==> config.mk <==
export PLATFORM = asap7
export DESIGN_NAME = sol_result_printer
export DESIGN_NICKNAME = d
export VERILOG_FILES = /design/src/rtl/sol_result_printer.sv
export SDC_FILE = /design/constraint.sdc
export NUM_CORES = 1
export LEC_CHECK = 0
export ABC_AREA = 1
export BUFFER_PORTS_ARGS = -buffer_cell BUFx2_ASAP7_75t_R
export CELL_PAD_IN_SITES_DETAIL_PLACEMENT = 1
export CELL_PAD_IN_SITES_GLOBAL_PLACEMENT = 2
export CORE_MARGIN = 3
export CORE_UTILIZATION = 37
export CORNER = TC
export DETAILED_ROUTE_END_ITERATION = 6
export PLACE_DENSITY_LB_ADDON = 0.1
export REMOVE_ABC_BUFFERS = 1
export SYNTH_ARGS = -nofsm -noshare
export SYNTH_HDL_FRONTEND = slang
export SYNTH_SLANG_ARGS = --single-unit
==> constraint.sdc <==
# times in ps, capacitances in fF
create_clock -name clk -period 294 [get_ports clk]
set_input_delay 58.8 -clock clk [delete_from_list [all_inputs] [get_ports clk]]
set_output_delay 58.8 -clock clk [all_outputs]
set_load 10 [all_outputs]
==> src/rtl/sol_result_printer.sv <==
// sol_result_printer
//   Downstream stage of the per-day solver core. Accepts one unsigned binary
//   result per handshake and converts it to decimal using iterative
//   shift-add-3 (double dabble). The decimal value is then streamed as ASCII,
//   most significant digit first, with leading zeros suppressed. A line
//   terminator follows the digits.
//
//   Optional feature macro: SOL_RESULT_PRINTER_CRLF_EN
//     defined   : line ends with 8'h0D then 8'h0A (extra TERM_LF state)
//     undefined : line ends with 8'h0A only
//
// Parameters
//   WIDTH  - bit width of result_in
//   DIGITS - BCD digits held; must be >= ceil(WIDTH*log10(2))
//
// Ports
//   clk          - clock
//   rst_n        - asynchronous active-low reset
//   result_in    - binary value to print (unsigned)
//   result_valid - result_in valid
//   result_ready - block idle and able to accept a value
//   char_out     - ASCII character
//   char_valid   - char_out valid
//   char_ready   - sink accepts char_out
//   busy         - conversion or emission in progress
module sol_result_printer #(
  parameter int WIDTH  = 64,
  parameter int DIGITS = 20
) (
  input  logic             clk,
  input  logic             rst_n,
  input  logic [WIDTH-1:0] result_in,
  input  logic             result_valid,
  output logic             result_ready,
  output logic [7:0]       char_out,
  output logic             char_valid,
  input  logic             char_ready,
  output logic             busy
);

  localparam int PW = (DIGITS > 1) ? $clog2(DIGITS) : 1;
  localparam int CW = $clog2(WIDTH + 1);
  localparam int BW = 4 * DIGITS;

  typedef enum logic [2:0] {
    S_IDLE,
    S_CONVERT,
    S_SKIP,
    S_EMIT,
    S_TERM
`ifdef SOL_RESULT_PRINTER_CRLF_EN
    , S_TERM_LF
`endif
  } state_t;

  state_t           state_q, state_d;
  logic [WIDTH-1:0] shift_q, shift_d;
  logic [BW-1:0]    bcd_q, bcd_d;
  logic [CW-1:0]    cnt_q, cnt_d;
  logic [PW-1:0]    ptr_q, ptr_d;

  logic [BW-1:0]    bcd_adj;
  logic [3:0]       cur_digit;

  // Add-3 correction applied to every digit before each shift.
  generate
    for (genvar gi = 0; gi < DIGITS; gi++) begin : g_adj
      assign bcd_adj[gi*4 +: 4] = (bcd_q[gi*4 +: 4] >= 4'd5) ?
                                  (bcd_q[gi*4 +: 4] + 4'd3) : bcd_q[gi*4 +: 4];
    end
  endgenerate

  assign cur_digit = bcd_q[4*int'(ptr_q) +: 4];

  always_ff @(posedge clk or negedge rst_n) begin
    if (!rst_n) begin
      state_q <= S_IDLE;
      shift_q <= '0;
      bcd_q   <= '0;
      cnt_q   <= '0;
      ptr_q   <= '0;
    end else begin
      state_q <= state_d;
      shift_q <= shift_d;
      bcd_q   <= bcd_d;
      cnt_q   <= cnt_d;
      ptr_q   <= ptr_d;
    end
  end

  always_comb begin
    state_d      = state_q;
    shift_d      = shift_q;
    bcd_d        = bcd_q;
    cnt_d        = cnt_q;
    ptr_d        = ptr_q;
    result_ready = 1'b0;
    char_valid   = 1'b0;
    char_out     = 8'h00;

    case (state_q)
      S_IDLE: begin
        result_ready = 1'b1;
        if (result_valid) begin
          shift_d = result_in;
          bcd_d   = '0;
          cnt_d   = CW'(WIDTH);
          state_d = S_CONVERT;
        end
      end

      // Counter runs WIDTH..1 for the shift steps; the cycle that sees zero
      // only hands over to the digit scan.
      S_CONVERT: begin
        if (cnt_q == '0) begin
          ptr_d   = PW'(DIGITS - 1);
          state_d = S_SKIP;
        end else begin
          {bcd_d, shift_d} = {bcd_adj[BW-2:0], shift_q, 1'b0};
          cnt_d            = cnt_q - 1'b1;
        end
      end

      // Digit 0 is never skipped so a zero value still prints "0".
      S_SKIP: begin
        if (cur_digit == 4'd0 && ptr_q != '0) begin
          ptr_d = ptr_q - 1'b1;
        end else begin
          state_d = S_EMIT;
        end
      end

      S_EMIT: begin
        char_valid = 1'b1;
        char_out   = 8'h30 + {4'h0, cur_digit};
        if (char_ready) begin
          if (ptr_q == '0) begin
            state_d = S_TERM;
          end else begin
            ptr_d = ptr_q - 1'b1;
          end
        end
      end

`ifdef SOL_RESULT_PRINTER_CRLF_EN
      S_TERM: begin
        char_valid = 1'b1;
        char_out   = 8'h0D;
        if (char_ready) state_d = S_TERM_LF;
      end

      S_TERM_LF: begin
        char_valid = 1'b1;
        char_out   = 8'h0A;
        if (char_ready) state_d = S_IDLE;
      end
`else
      S_TERM: begin
        char_valid = 1'b1;
        char_out   = 8'h0A;
        if (char_ready) state_d = S_IDLE;
      end
`endif

      default: begin
        state_d = S_IDLE;
      end
    endcase
  end

  assign busy = !result_ready;

endmodule

==> asap7_excerpts/config.mk <==
# From asap7/config.mk (excerpt)
# A value set with ?= is a default, which the design's own settings replace.
export DONT_USE_CELLS          = *x1p*_ASAP7* *xp*_ASAP7*
export DONT_USE_CELLS          += SDF* ICG*
export IO_PLACER_H             ?= M4
export IO_PLACER_V             ?= M5
export PLACE_DENSITY ?= 0.60
export MIN_ROUTING_LAYER       ?= M2
export MIN_CLK_ROUTING_LAYER   ?= M4
export MAX_ROUTING_LAYER       ?= M7
==> asap7_excerpts/tech.lef <==
# From asap7/lef/asap7_tech_1x_201209.lef (excerpt)
LAYER M2
  TYPE ROUTING ;
  DIRECTION HORIZONTAL ;
  WIDTH 0.018 ;
  PITCH 0.045 0.036 ;
END M2
LAYER M3
  TYPE ROUTING ;
  DIRECTION VERTICAL ;
  PITCH 0.036 ;
  WIDTH 0.018 ;
END M3
LAYER M4
  TYPE ROUTING ;
  DIRECTION HORIZONTAL ;
  PITCH 0.048 ;
  WIDTH 0.024 ;
END M4
LAYER M5
  TYPE ROUTING ;
  DIRECTION VERTICAL ;
  PITCH 0.048 ;
  WIDTH 0.024 ;
END M5
LAYER M6
  TYPE ROUTING ;
  DIRECTION HORIZONTAL ;
  PITCH 0.064 ;
  WIDTH 0.032 ;
END M6
LAYER M7
  TYPE ROUTING ;
  DIRECTION VERTICAL ;
  PITCH 0.064 ;
  WIDTH 0.032 ;
  TYPE ROUTING ;
  DIRECTION VERTICAL ;
END M7
# From asap7/lef/asap7sc7p5t_28_R_1x_220121a.lef (excerpt)
SITE asap7sc7p5t
  CLASS CORE ;
  SIZE 0.054 BY 0.270 ;
END asap7sc7p5t
==> asap7_excerpts/setRC.tcl <==
# From asap7/setRC.tcl (excerpt)
# Resistance in kohm and capacitance in fF, per um of wire. Final timing uses extracted values instead.
set_layer_rc -layer M2 -resistance 4.62311E-02 -capacitance 1.84542E-01
set_layer_rc -layer M3 -resistance 3.63251E-02 -capacitance 1.53955E-01
set_layer_rc -layer M4 -resistance 2.03083E-02 -capacitance 1.89434E-01
set_layer_rc -layer M5 -resistance 1.93005E-02 -capacitance 1.71593E-01
set_layer_rc -layer M6 -resistance 1.18619E-02 -capacitance 1.76146E-01
set_layer_rc -layer M7 -resistance 1.25311E-02 -capacitance 1.47030E-01
set_wire_rc -signal -resistance 3.23151E-02 -capacitance 1.73323E-01
set_wire_rc -clock -resistance 5.13971E-02 -capacitance 1.44549E-01
==> asap7_excerpts/cells.lib <==
/* Excerpt of the cell library that the flow read, with its values unchanged. It holds, for a
   selection of cell families, the type with the most total area after synthesis of run 1. Some
   cells of the worst setup path after synthesis of run 1 are included. Delay tables are given for
   some arcs of that path, cut to the rows and columns near its slews and loads. Where several
   tables fit an arc's edges, the slowest sets its delay; tables that set no delay on this path are
   left out. Units and nominal conditions, the same in each file, are given once. Everything else is
   left out. */
/* asap7/lib/NLDM/asap7sc7p5t_AO_RVT_TT_nldm_211120.lib.gz */
library (asap7sc7p5t_AO_RVT_TT_nldm_211120) {
  delay_model : table_lookup;
  capacitive_load_unit (1,ff);
  leakage_power_unit : "1pW";
  time_unit : "1ps";
  voltage_unit : "1V";
  nom_temperature : 25;
  nom_voltage : 0.7;
  operating_conditions (PVT_0P7V_25C) {
    process : 1;
    temperature : 25;
    voltage : 0.7;
  }
  lu_table_template (delay_template_7x7_x1) {
    variable_1 : input_net_transition;
    variable_2 : total_output_net_capacitance;
  }
  cell (AO21x1_ASAP7_75t_R) {
    area : 0.08748;
    leakage_power () {
      value : 121.333;
    }
    pin (Y) {
      direction : output;
      function : "(A1 * A2) + (B)";
      max_capacitance : 46.08;
    }
    pin (A1) {
      direction : input;
      capacitance : 0.556025;
    }
    pin (A2) {
      direction : input;
      capacitance : 0.57002;
    }
    pin (B) {
      direction : input;
      capacitance : 0.570737;
    }
  }
  cell (AO32x1_ASAP7_75t_R) {
    area : 0.11664;
    pin (Y) {
      direction : output;
      function : "(A1 * A2 * A3) + (B1 * B2)";
      max_capacitance : 46.08;
      timing () {
        related_pin : "B2";
        timing_sense : positive_unate;
        timing_type : combinational;
        when : "(A1 * A2 * !A3 * B1)";
        cell_rise (delay_template_7x7_x1) {
          index_1 ("40, 80, 160, 320");
          index_2 ("0.72, 1.44, 2.88");
          values ( \
            "30.0345, 34.0447, 40.776", \
            "36.021, 40.1772, 47.0888", \
            "44.5226, 48.9554, 56.1078", \
            "55.4938, 60.3708, 68.0421" \
          );
        }
      }
    }
    pin (A1) {
      direction : input;
      capacitance : 0.502399;
    }
    pin (A2) {
      direction : input;
      capacitance : 0.416872;
    }
    pin (A3) {
      direction : input;
      capacitance : 0.465327;
    }
    pin (B1) {
      direction : input;
      capacitance : 0.443051;
    }
    pin (B2) {
      direction : input;
      capacitance : 0.401133;
    }
  }
}
/* asap7/lib/NLDM/asap7sc7p5t_INVBUF_RVT_TT_nldm_220122.lib.gz */
library (asap7sc7p5t_INVBUF_RVT_TT_nldm_211120) {
  lu_table_template (delay_template_7x7_x1) {
    variable_1 : input_net_transition;
    variable_2 : total_output_net_capacitance;
  }
  cell (INVx2_ASAP7_75t_R) {
    area : 0.05832;
    pin (Y) {
      direction : output;
      function : "!A";
      max_capacitance : 92.16;
      timing () {
        related_pin : "A";
        timing_sense : negative_unate;
        timing_type : combinational;
        cell_fall (delay_template_7x7_x1) {
          index_1 ("40, 80");
          index_2 ("1.44, 2.88, 5.76");
          values ( \
            "12.5998, 17.2747, 24.2315", \
            "16.4394, 22.9061, 32.6405" \
          );
        }
      }
    }
    pin (A) {
      direction : input;
      capacitance : 1.19281;
    }
  }
}
/* asap7/lib/NLDM/asap7sc7p5t_SEQ_RVT_TT_nldm_220123.lib */
library (asap7sc7p5t_SEQ_RVT_TT_nldm_220123) {
  lu_table_template (delay_template_7x7) {
    variable_1 : input_net_transition;
    variable_2 : total_output_net_capacitance;
  }
  cell (DFFASRHQNx1_ASAP7_75t_R) {
    area : 0.37908;
    leakage_power () {
      value : 288.555;
    }
    pin (QN) {
      direction : output;
      function : "IQN";
      max_capacitance : 46.08;
      timing () {
        related_pin : "CLK";
        timing_sense : non_unate;
        timing_type : rising_edge;
        cell_rise (delay_template_7x7) {
          index_1 ("5, 10");
          index_2 ("2.88, 5.76, 11.52");
          values ( \
            "65.0016, 79.1087, 103.387", \
            "66.7304, 80.8384, 105.117" \
          );
        }
      }
    }
    pin (CLK) {
      direction : input;
      capacitance : 0.462899;
    }
    pin (D) {
      direction : input;
      capacitance : 0.561679;
    }
    pin (RESETN) {
      direction : input;
      capacitance : 0.73979;
    }
    pin (SETN) {
      direction : input;
      capacitance : 1.07945;
    }
    ff (IQN,IQNN) {
      clear : "!SETN";
      clocked_on : "CLK";
      next_state : "!D";
      preset : "!RESETN";
    }
  }
}
/* asap7/lib/NLDM/asap7sc7p5t_SIMPLE_RVT_TT_nldm_211120.lib.gz */
library (asap7sc7p5t_SIMPLE_RVT_TT_nldm_211120) {
  lu_table_template (delay_template_7x7_x1) {
    variable_1 : input_net_transition;
    variable_2 : total_output_net_capacitance;
  }
  cell (NAND2x2_ASAP7_75t_R) {
    area : 0.1458;
    pin (Y) {
      direction : output;
      function : "(!A) + (!B)";
      max_capacitance : 92.16;
      timing () {
        related_pin : "B";
        timing_sense : negative_unate;
        timing_type : combinational;
        cell_fall (delay_template_7x7_x1) {
          index_1 ("40, 80, 160");
          index_2 ("2.88, 5.76, 11.52, 23.04");
          values ( \
            "17.0663, 23.338, 32.9277, 49.4609", \
            "21.5632, 30.1308, 43.3229, 62.8955", \
            "26.8865, 38.7054, 56.6255, 83.0097" \
          );
        }
      }
    }
    pin (A) {
      direction : input;
      capacitance : 1.92205;
    }
    pin (B) {
      direction : input;
      capacitance : 2.03952;
    }
  }
  cell (NOR2x1_ASAP7_75t_R) {
    area : 0.08748;
    leakage_power () {
      value : 82.0628;
    }
    pin (Y) {
      direction : output;
      function : "(!A * !B)";
      max_capacitance : 46.08;
      timing () {
        related_pin : "B";
        timing_sense : negative_unate;
        timing_type : combinational;
        cell_rise (delay_template_7x7_x1) {
          index_1 ("20, 40, 80");
          index_2 ("2.88, 5.76");
          values ( \
            "21.623, 32.8967", \
            "27.8606, 39.4473", \
            "36.3008, 51.8688" \
          );
        }
      }
    }
    pin (A) {
      direction : input;
      capacitance : 1.00136;
    }
    pin (B) {
      direction : input;
      capacitance : 1.01718;
    }
  }
}
# Yosys cells after proc, flatten, opt, wreduce, memory -nomap -nowiden
# Index checks and enable logic that the tools add are counted.
[word_totals]
register_bits = 159
inputBits = 68
output_inout_bits = 11
wordCells = 119
[op_classes]
n_addsub = 23
magnitude_cmp = 20
eq_ne = 13
n_shift = 1
n_mux = 44
reduce_logical = 13
[ops]
columns = ["cell", "n"]
rows = [
  ["$mux 80", 2],
  ["$pmux 80 s2", 1],
  ["$mux 64", 2],
  ["$pmux 64 s2", 1],
  ["$ge 4x3->1 const B", 20],
  ["$shiftx 80x8->4", 1],
  ["$add 4x2->4 const B", 19],
  ["$mux 4", 19],
  ["$pmux 7 s2", 2],
  ["$mux 3", 7],
  ["$mux 5", 4],
  ["$ne 2x2->1 const B", 9],
  ["$pmux 3 s5", 1],
  ["$pmux 5 s3", 1],
  ["$mux 7", 2],
  ["$add 6x4->7 const A", 1],
  ["$logic_not 7->1", 1],
  ["$sub 7x1->7 const B", 1],
  ["$eq 3x2->1 const B", 2],
  ["$reduce_and 6->1", 1],
  ["$logic_not 5->1", 1],
  ["$reduce_and 5->1", 1],
  ["$reduce_bool 5->1", 1],
  ["$sub 5x1->5 const B", 1],
  ["12 further kinds", 13],
]

# Depth between registers and ports, before layout
# Gate-level depths: netlist of run 1.
[depth]
ltp_word = 5
mapped_depth = 14
ltp_nobuf = 12

# Least setup slack after synthesis of run 1
# Ideal clock, no wire load.
[synth_path]
path_type = "flip-flop to flip-flop"
from = "register state_q[2]"
to = "register state_q[0]"
setup_ps = 25.9
t_arrival_ps = 335.0
required_time_ps = 268.1
setup_slack_ps = -66.9
stages_incl_launch_ff = 11
path_buffers = 0
synth_period_minus_slack_ps = 360.9
cell_sequence = "DFFASRHQNx1 > INVx2 > NOR2x1 > NAND2x2 > NAND2x1 > AO32x1 > AO21x1 > NOR2x1 > INVx1 > NOR2x1 > AOI21x1"
[synth_via]
elab_chain_len = 3
elab_cells_between_ends = 13
classes_between = "eq/ne (10); mux (1); reduce/logical (2)"
[synth_lines]
columns = ["element", "line_no", "source"]
rows = [
  ["start: declaration", "56", "state_t state_q, state_d;"],
  ["start signal: assignment", "83", "state_q <= state_d;"],
  ["$eq 3x2->1 (tied with other cells)", "101", "case (state_q)"],
  ["$ne 2x2->1 (no line)", "-", ""],
  ["$reduce_and 6->1 (no line)", "-", ""],
]
# Parallel ways exist; a longest one is shown, timed or not.
# A chain may end at the register's enable or synchronous reset.

# Worst setup path after layout of run 1
[layout_path]
from = "register ptr_q[0]"
to = "output port char_out[1]"
[layout_via]
elab_chain_len = 3
[layout_lines]
columns = ["element", "line_no", "source"]
rows = [
  ["start: declaration", "60", "logic [PW-1:0] ptr_q, ptr_d;"],
  ["start signal: assignment", "87", "ptr_q <= ptr_d;"],
  ["$shiftx 80x8->4", "73", "assign cur_digit = bcd_q[4*int'(ptr_q) +: 4];"],
  ["$add 6x4->7", "135", "char_out = 8'h30 + {4'h0, cur_digit};"],
  ["$pmux 7 s2", "101", ""],
  ["end: declaration", "35", "output logic [7:0] char_out,"],
]
# No other way between the ends.

# Cells and area after synthesis of run 1, for the excerpt's cell types
[synth_cells_by_type]
columns = ["lib_cell", "n", "area_um2"]
rows = [
  ["DFFASRHQNx1", 159, 60.274],
  ["NOR2x1", 198, 17.321],
  ["AO21x1", 150, 13.122],
  ["NAND2x2", 5, 0.729],
  ["AO32x1", 2, 0.233],
  ["INVx2", 4, 0.233],
  ["types not in the excerpt (33)", 639, 62.563],
  ["all cells", 1157, 154.475],
]

# Cell delays on the worst setup path before layout of run 1
# Ideal clock, no wire load.
[synth_path_start]
path_type = "flip-flop to flip-flop"
launch_clock_arrival_ps = 0.0
[synth_path_arcs]
columns = ["lib_cell", "arc", "edges", "input_slew_ps", "fanout", "load_fF", "cell_delay_ps"]
rows = [
  ["DFFASRHQNx1", "CLK -> QN", "rise -> rise", 0.0, 7, 4.47, 71.1],
  ["INVx2", "A -> Y", "rise -> fall", 52.5, 3, 2.84, 18.9],
  ["NOR2x1", "B -> Y", "fall -> rise", 21.0, 5, 5.71, 33.0],
  ["NAND2x2", "B -> Y", "rise -> fall", 56.3, 7, 5.81, 26.2],
  ["NAND2x1", "A -> Y", "fall -> rise", 31.8, 2, 10.40, 58.9],
  ["AO32x1", "B2 -> Y", "rise -> rise", 98.6, 1, 0.56, 37.1],
  ["AO21x1", "B -> Y", "rise -> rise", 14.8, 2, 1.61, 20.7],
  ["NOR2x1", "B -> Y", "rise -> fall", 18.8, 4, 3.31, 20.9],
  ["INVx1", "A -> Y", "fall -> rise", 29.6, 2, 2.13, 21.1],
  ["NOR2x1", "B -> Y", "rise -> fall", 25.7, 1, 1.13, 14.7],
  ["AOI21x1", "B -> Y", "fall -> rise", 14.8, 1, 0.56, 12.5],
]
[synth_path_end]
t_arrival_ps = 335.0
required_time_ps = 268.1
setup_slack_ps = -66.9

==> results of run 1 <==
-- per-stage QoR --
stage | setup TNS (ps) | utilization | instance area, um^2 | worst slack (ps)
after global routing | -9985 | 0.531 | 216 | -163
after detailed placement | -6390 | 0.454 | 185 | -61.0
after floorplan | -56785 | - | 154 | -470
after global placement | -5848 | 0.454 | 185 | -59.3
final | -8445 | 0.531 | 216 | -144
after CTS | -7683 | 0.522 | 212 | -146
-- tightest hold or removal path, cell delays in order --
cell and delay, ps:
BUFx2 15, BUFx2 20, AO32x1 24
-- where the power goes --
group | internal (uW) | leakage, uW | switching (uW) | total [uW]
Sequential | 885 | 0.0246 | 238 | 1120
Clock | 301 | 0.00688 | 262 | 562
Combinational | 2080 | 0.162 | 2000 | 4080
Total | 3270 | 0.194 | 2500 | 5770
-- state kept, by name, summed over array words and instances (netlist names) --
name and flops:
state_q 3, cnt_q 7, ptr_q 5, bcd_q 80
shift_q 64
-- kinds of logic (layout without fill, tap and decap cells) --
family,after synthesis,in the layout
AOI/OAI and AO/OA,390,390
DFF,159,159
buffers and inverters,207,589
xor gates and xnor gates,25,25
and+or+nand+nor,374,374
other,2,161
-- path summary, 6_finish.rpt --
check,from,endpoint,slack [ps],depth (start not counted)
min in group asynchronous,rst_n,bcd_q[64],20,4
hold reg to reg,bcd_q[79],bcd_q[79],60,1
setup reg to reg,ptr_q[0],ptr_q[1],-72,14
hold / removal,result_valid,shift_q[0],12,3
setup / recovery,ptr_q[0],char_out[1],-144,11
max in group asynchronous,rst_n,shift_q[42],181,5
-- cells in the final DEF, fill, tap and decap left out, drive strengths merged, types with 2 or more instances in the layout --
cell and n:
OAI21 80, NAND2 82, AOI22 18, AND3 9, OAI22 14, NOR3 4
BUF 444, TIEHI 159, AND4 18, XOR2 24, DFFASRHQN 159, AO32 2
NAND3 4, NOR2 201, TIELO 2, AO21 151, AND2 32, AO22 49
OR4 21, OR3 2, OA21 29, AOI21 45, INV 145
-- timing repair --
action,4_1_cts,5_1_grt
hold buffers,64,6
hold endpoints to repair,85,12
gates cloned,25,1
endpoints found under the setup margin,166,168
gates resized for setup,282,52
pin swaps,20,38
setup buffers,29,24
-- area by class of cell --
cell class	instances	area, um^2	share of cell area
sequential	159	60.3	0.279
timing repair inverter	1	0.190	0.000878
tap	148	4.32	0.0200
timing repair buffer	421	47.3	0.219
clock buffer	23	4.17	0.0193
clock inverter	7	0.656	0.00304
inverter	137	6.56	0.0304
multi-input combinational	789	85.5	0.396
tie	161	7.04	0.0326
-- per-layer routing --
layer,up-vias,routed length [um],track usage
M7,-,0,0
M6,0,0,0
M5,4,177,0.0215
M4,104,281,0.0257
M3,402,2000,0.141
M2,7054,1750,0.166
M1,4744,-,-
==> summary.md, run 1 <==
| Metric | Value |
|---|---|
| # diodes | 0 |
| Syn Inst Count | around 1200 |
| # DRC | 0 |
| H-tree levels | 4 |
| Tot Pwr | between 5000 and 6000 uW |
| Leakage power total | 0.194 uW |
| Wire per inst | between 2 and 2.5 um |
| DP Cell Count | 1679 |
| Max Cap Viol | 0 |
| Clk sinks | around 160 |
| CP required | 235 ps |
| Final antenna-violating net count | 0 |
| Final non-filler cell total | ~1800 |
| Sequential-to-total area share from yosys stat | 0.390 |
| Site Rows | 74 |
| CTS tree | done |
| Synth Cell Area | ~150 um^2 |
| WHS | around 12 ps |
| Via count | about 12000 |
| Crit path cell chain | BUFx6f, BUFx12f, AOI21x1, NAND2x1, INVx1, NOR3x1, NOR2x1, OAI21x1, AO21x1, NAND2x1, BUFx6f |
| CP Capture Type | primary output |
| Main combinational cell family by area after synthesis | compound AO/OA/AOI/OAI gates |
| Clock slew at reported path FFs | approximately 16 ps |
| Adder-cell share of the synthesized area | 0 |
| Synth cell count leaders | 198 x NOR2x1, 159 x DFFASRHQNx1, 150 x AO21x1, 131 x INVx1, 80 x OAI21x1 |
| Count leader, synth | NOR2x1 |
| Seq cells post-synth | approximately 160 |
| RSZ-0062 raised after global routing | true |
| F_max | 2.28 GHz |
| Failing checks | setup timing |
| Clock Path Buffers | 2 |
| Filler Cells Inserted | between 2000 and 3000 |
| First-pass GRT wire length | between 6000 and 7000 um |
| Share of the synthesized area in the top cell type | 0.390 |
| Arr. time, crit path | between 300 and 400 ps |
| Crit path buf inv count | 4 |
| Slowest-stage cell, CP | DFFASRHQNx1 |
| Vias in the first global route | 11732 |
| Setup Viol. Count Final | roughly 170 |
| Outcome | complete, but fails checks |
| Synth top area cells | DFFASRHQNx1 39%, NOR2x1 11%, AO21x1 8.5% |
| Compound-Gate Fraction of Synth Area | 0.274 |
| Worst skew pair latency | roughly 95 ps |
| Largest net degree at the start of global routing | 35 |
| Clock tree root driver cell | BUFx4 |
| Final hold viol count | 0 |
| Crit path time final | between 400 and 500 ps |
| Critical Path Source Type | flop |
| Die Area | between 600 and 700 um^2 |
| Dominant synthesized flop cell | DFFASRHQNx1 |
| GP Congestion | approximately 0.56 |
| Drt pass-1 iters | 4 |
| Synth area leader | DFFASRHQNx1 |
| Netlist cell types | 39 |
| Crit path kind | flop to primary output |
| GRT overflow | 0 |
| Worst slew pin tran | 108 ps |
| Share of layout cells above drive strength 1 | 0.390 |
| NumNets Final | around 1800 |
| PD cells | between 20000 and 30000 mW/mm^2 |
| Post-synthesis xor/xnor area fraction | 0.0260 |
| Maximum fanout along the worst path | 20 |
| Async SR Flop Fraction | 1.00 |
| Worst VDD drop | 7.97 mV |
| Area Growth Syn to Fin | 39.8% |
| Via/cell ratio | 6.67 |
| Hold Path Class | primary input to flop |
| Die Y | 26.4 um |
| Slew Limit Fails | 0 |
| Fin worst setup slack | -144 ps |
| DP Wirelength | 2850 um |
| Final period utilization | 1.49 |
| Synth warn | 1 |
| Worst clock skew | between 9 and 10 ps |
| Simple-gate share of the synthesized area | 0.223 |
| Initial Util | 0.380 |
| DR iter-0 viols | slightly below 200 |
| Die W | between 20 and 30 um |
| CTS buffer count | 17 |
| Port Buffers | 76 |
| Mapped Avg Cell Area | approximately 0.13 um^2 |
| Core area | ~410 um^2 |
| Kind of cell adding the most delay to the critical path | buffers and inverters |
| CP max stage delay | roughly 61 ps |
| I/O pin cnt | just under 80 |
| Gr usage total | 0.0725 |
| Final WL | 4210 um |
| Slew margin rel. | 0.661 |
Power figures use the tool's default switching activity.
==> run 2: changes to the inputs <==
- ABC_AREA: 1 -> not set
- CORE_UTILIZATION: 37 -> 38
- TNS_END_PERCENT: not set -> 50
==> summary.md, run 2 <==
| Metric | Value |
|---|---|
| DP Cell Count | 1470 (-12%) |
| CTS buffer count | 17 (unchanged) |
| Critical Path Source Type | flop |
| Worst skew pair latency | 89 ps (-7 ps) |
| Hold Path Class | primary input to flop |
| Dominant synthesized flop cell | DFFASRHQNx1 |
| DP Wirelength | 2640 um (-7.6%) |
| Share of the synthesized area in the top cell type | 0.422 (+0.0316) |
| Crit path time final | 429 ps (-9.15 ps) |
| Via count | 11253 (-8.6%) |
| Die W | 25.4 um (-3.9%) |
| Synth Cell Area | 143 um^2 (-7.5%) |
| Synth cell count leaders | 159 x DFFASRHQNx1, 125 x AO21x1, 119 x NAND2x1, 93 x OA211x2, 91 x BUFx2 |
| Worst clock skew | 6.57 ps (-2.88 ps) |
| Worst slew pin tran | 91.3 ps (-17.1 ps) |
| Largest register FFs | 80 (unchanged) |
| GRT overflow | 0 (unchanged) |
| RSZ-0062 raised after global routing | true |
| Final non-filler cell total | 1546 (-16%) |
| Synth warn | 1 (unchanged) |
| Area Growth Syn to Fin | 28.7% |
| Sequential-to-total area share from yosys stat | 0.422 (+0.0316) |
| DP Area | 169 um^2 (-8.7%) |
| Port Buffers | 76 (unchanged) |
| CTS tree | done |
| Final WL | 3740 um (-11%) |
| Largest net degree at the start of global routing | 39 (+11%) |
| Clock Path Buffers | 2 (unchanged) |
| Crit path kind | flop to primary output |
| Die Area | 645 um^2 (-7.7%) |
| Max Cap Viol | 0 (unchanged) |
| GP Congestion | 0.556 (-0.16%) |
| CP required | 235 ps (about the same) |
| Largest regs | bcd_q (80), shift_q (64), cnt_q (7) |
| CP Capture Type | primary output |
| Final period utilization | 1.46 (-0.0311) |
| Site Rows | 70 (-5.4%) |
| Netlist cell types | 36 (-7.7%) |
| Clock slew at reported path FFs | 18 ps (+2 ps) |
| Mapped Avg Cell Area | 0.140 um^2 (+4.5%) |
| DR iter-0 viols | 306 (+54%) |
| Count leader, synth | DFFASRHQNx1 |
| Biggest register | bcd_q |
| Maximum fanout along the worst path | 6 (-70%) |
| Initial Util | 0.391 (+0.0113) |
| Core area | 365 um^2 (-10%) |
| PD cells | 26200 mW/mm^2 (-1.8%) |
| # DRC | 0 (unchanged) |
| Seq cells post-synth | 159 (unchanged) |
| Most frequent cells in the layout | 159 x DFFASRHQNx1, 159 x TIEHIx1, 138 x BUFx3 |
| Clock tree root driver cell | BUFx4 |
| I/O pin cnt | 79 (unchanged) |
| Die Y | 25.4 um (-3.9%) |
| Slew margin rel. | 0.715 (+0.0536) |
| Slew Limit Fails | 0 (unchanged) |
| Synth top area cells | DFFASRHQNx1 42%, AO21x1 7.7%, OA211x2 7.6% |
| F_max | 2.33 GHz (+2.1%) |
| NumNets Final | 1461 (-17%) |
| First-pass GRT wire length | 5710 um (-11%) |
| Fin worst setup slack | -135 ps (+9.15 ps) |
| Leakage power total | 0.157 uW (-19%) |
| Cell area after layout | 184 um^2 (-15%) |
| Outcome | complete, but fails checks |
| Setup Viol. Count Final | 155 (-7.7%) |
| Drt pass-1 iters | 4 (unchanged) |
| Arr. time, crit path | 370 ps (-9 ps) |
| Synth area leader | DFFASRHQNx1 |
| Gr usage total | 0.0685 (-0.00401) |
| Syn Inst Count | 1024 (-11%) |
| Vias in the first global route | 10395 (-11%) |
| Final hold viol count | 0 (unchanged) |
| Failing checks | setup timing |
| Via/cell ratio | 7.28 (+9.2%) |
| Clk sinks | 159 (unchanged) |
| Share of layout cells above drive strength 1 | 0.367 (-0.0235) |
| Final antenna-violating net count | 0 (unchanged) |
| Worst VDD drop | 7.19 mV (-9.7%) |
| H-tree levels | 4 (unchanged) |
| Async SR Flop Fraction | 1.00 (unchanged) |
| Wire per inst | 2.42 um (+6.1%) |
| # diodes | 0 (unchanged) |
==> run 2: cell types whose count changed after synthesis, moves of 23 or more <==
| cell | previous run | this run |
|---|---|---|
| AO21x1 | 150 | 125 |
| AO22x1 | 49 | 21 |
| AO32x1 | 2 | 41 |
| AOI21x1 | 45 | 69 |
| BUFx2 | 41 | 91 |
| INVx1 | 131 | 86 |
| NAND2x1 | 77 | 119 |
| NOR2x1 | 198 | 16 |
| OA211x2 | 1 | 93 |
| OAI21x1 | 80 | 40 |
| XOR2x2 | 24 | 1 |
==> run 2: kinds of logic (layout without fill, tap and decap cells) <==
family,Yosys count,count (layout),share of synthesized area
AO/OA/AOI/OAI,431,431,0.334
XOR/XNOR,19,19,0.0213
buffers and inverters,186,408,0.0807
flip-flops,159,159,0.422
other,2,161,0.000612
AND/OR/NAND/NOR,227,228,0.141
==> run 2: area by class of cell <==
| cell class | instances | area [um^2] |
|---|---|---|
| repair buffers | 289 | 31.9 |
| fillers | 2427 | 181 |
| tie cells | 161 | 7.04 |
| inverters | 87 | 3.88 |
| well taps | 140 | 4.08 |
| clock buffers | 21 | 4.13 |
| clock inverters | 11 | 0.962 |
| flip-flops and latches | 159 | 60.3 |
| multi-input cells | 678 | 71.7 |
==> run 2: worst max-delay path, stage by stage (launching register included) <==
cell         delay (ps)
DFFASRHQNx1          61
BUFx6f               27
BUFx4f               23
AND2x2               21
AO21x1               22
AO222x2              43
OA21x2               26
OAI21x1              10
AO21x1               23
BUFx6f               23
==> run 2: what timing repair did <==
action                                  CTS  global route
endpoints found under the setup margin  157           166
gates resized for setup                  84            51
setup buffers                            12            12
cloned                                   10             9
pin swaps                                29            30
hold buffers                              4             0
endpoints found under the hold margin    30             0
==> run 2: through the flow <==
stage / setup WS [ps] / hold slack [ps] / utilization / total power (uW) / setup TNS (ps)
global route: -149 / 4.85 / 0.504 / 5020 / -5432
CTS: -135 / 7.21 / 0.492 / 4630 / -3742
finish: -135 / 10.7 / 0.504 / 4830 / -3976
floorplan: -781 / 37.6 / - / 2730 / -116853
global placement: -58.0 / 56.4 / 0.462 / 3730 / -2722
detailed placement: -58.6 / 57.1 / 0.462 / 3750 / -2909
==> run 2: where the power goes <==
group	internal, uW	total, uW	leakage (uW)	switching (uW)
Combinational	1630	3120	0.124	1490
Sequential	934	1130	0.0258	192
Clock	307	577	0.00725	270
==> run 2: final timing paths <==
path,cells after the start,slack [ps],endpoint,from
worst max-delay path,9,-135,char_out[1],ptr_q[0]
worst min-delay path,4,11,shift_q[26],result_in[26]
worst max register to register,12,-72,ptr_q[4],ptr_q[0]
worst min register to register,1,56,shift_q[40],shift_q[40]
max in group asynchronous,4,184,cnt_q[5],rst_n
min in group asynchronous,3,13,bcd_q[76],rst_n
==> run 2: routing by layer <==
layer,track usage,vias to the layer above,wire [um]
M6,0,0,0
M7,0,-,0
M1,-,4208,-
M5,0.0172,0,118
M2,0.152,6537,1480
M3,0.140,419,1890
M4,0.0233,89,254
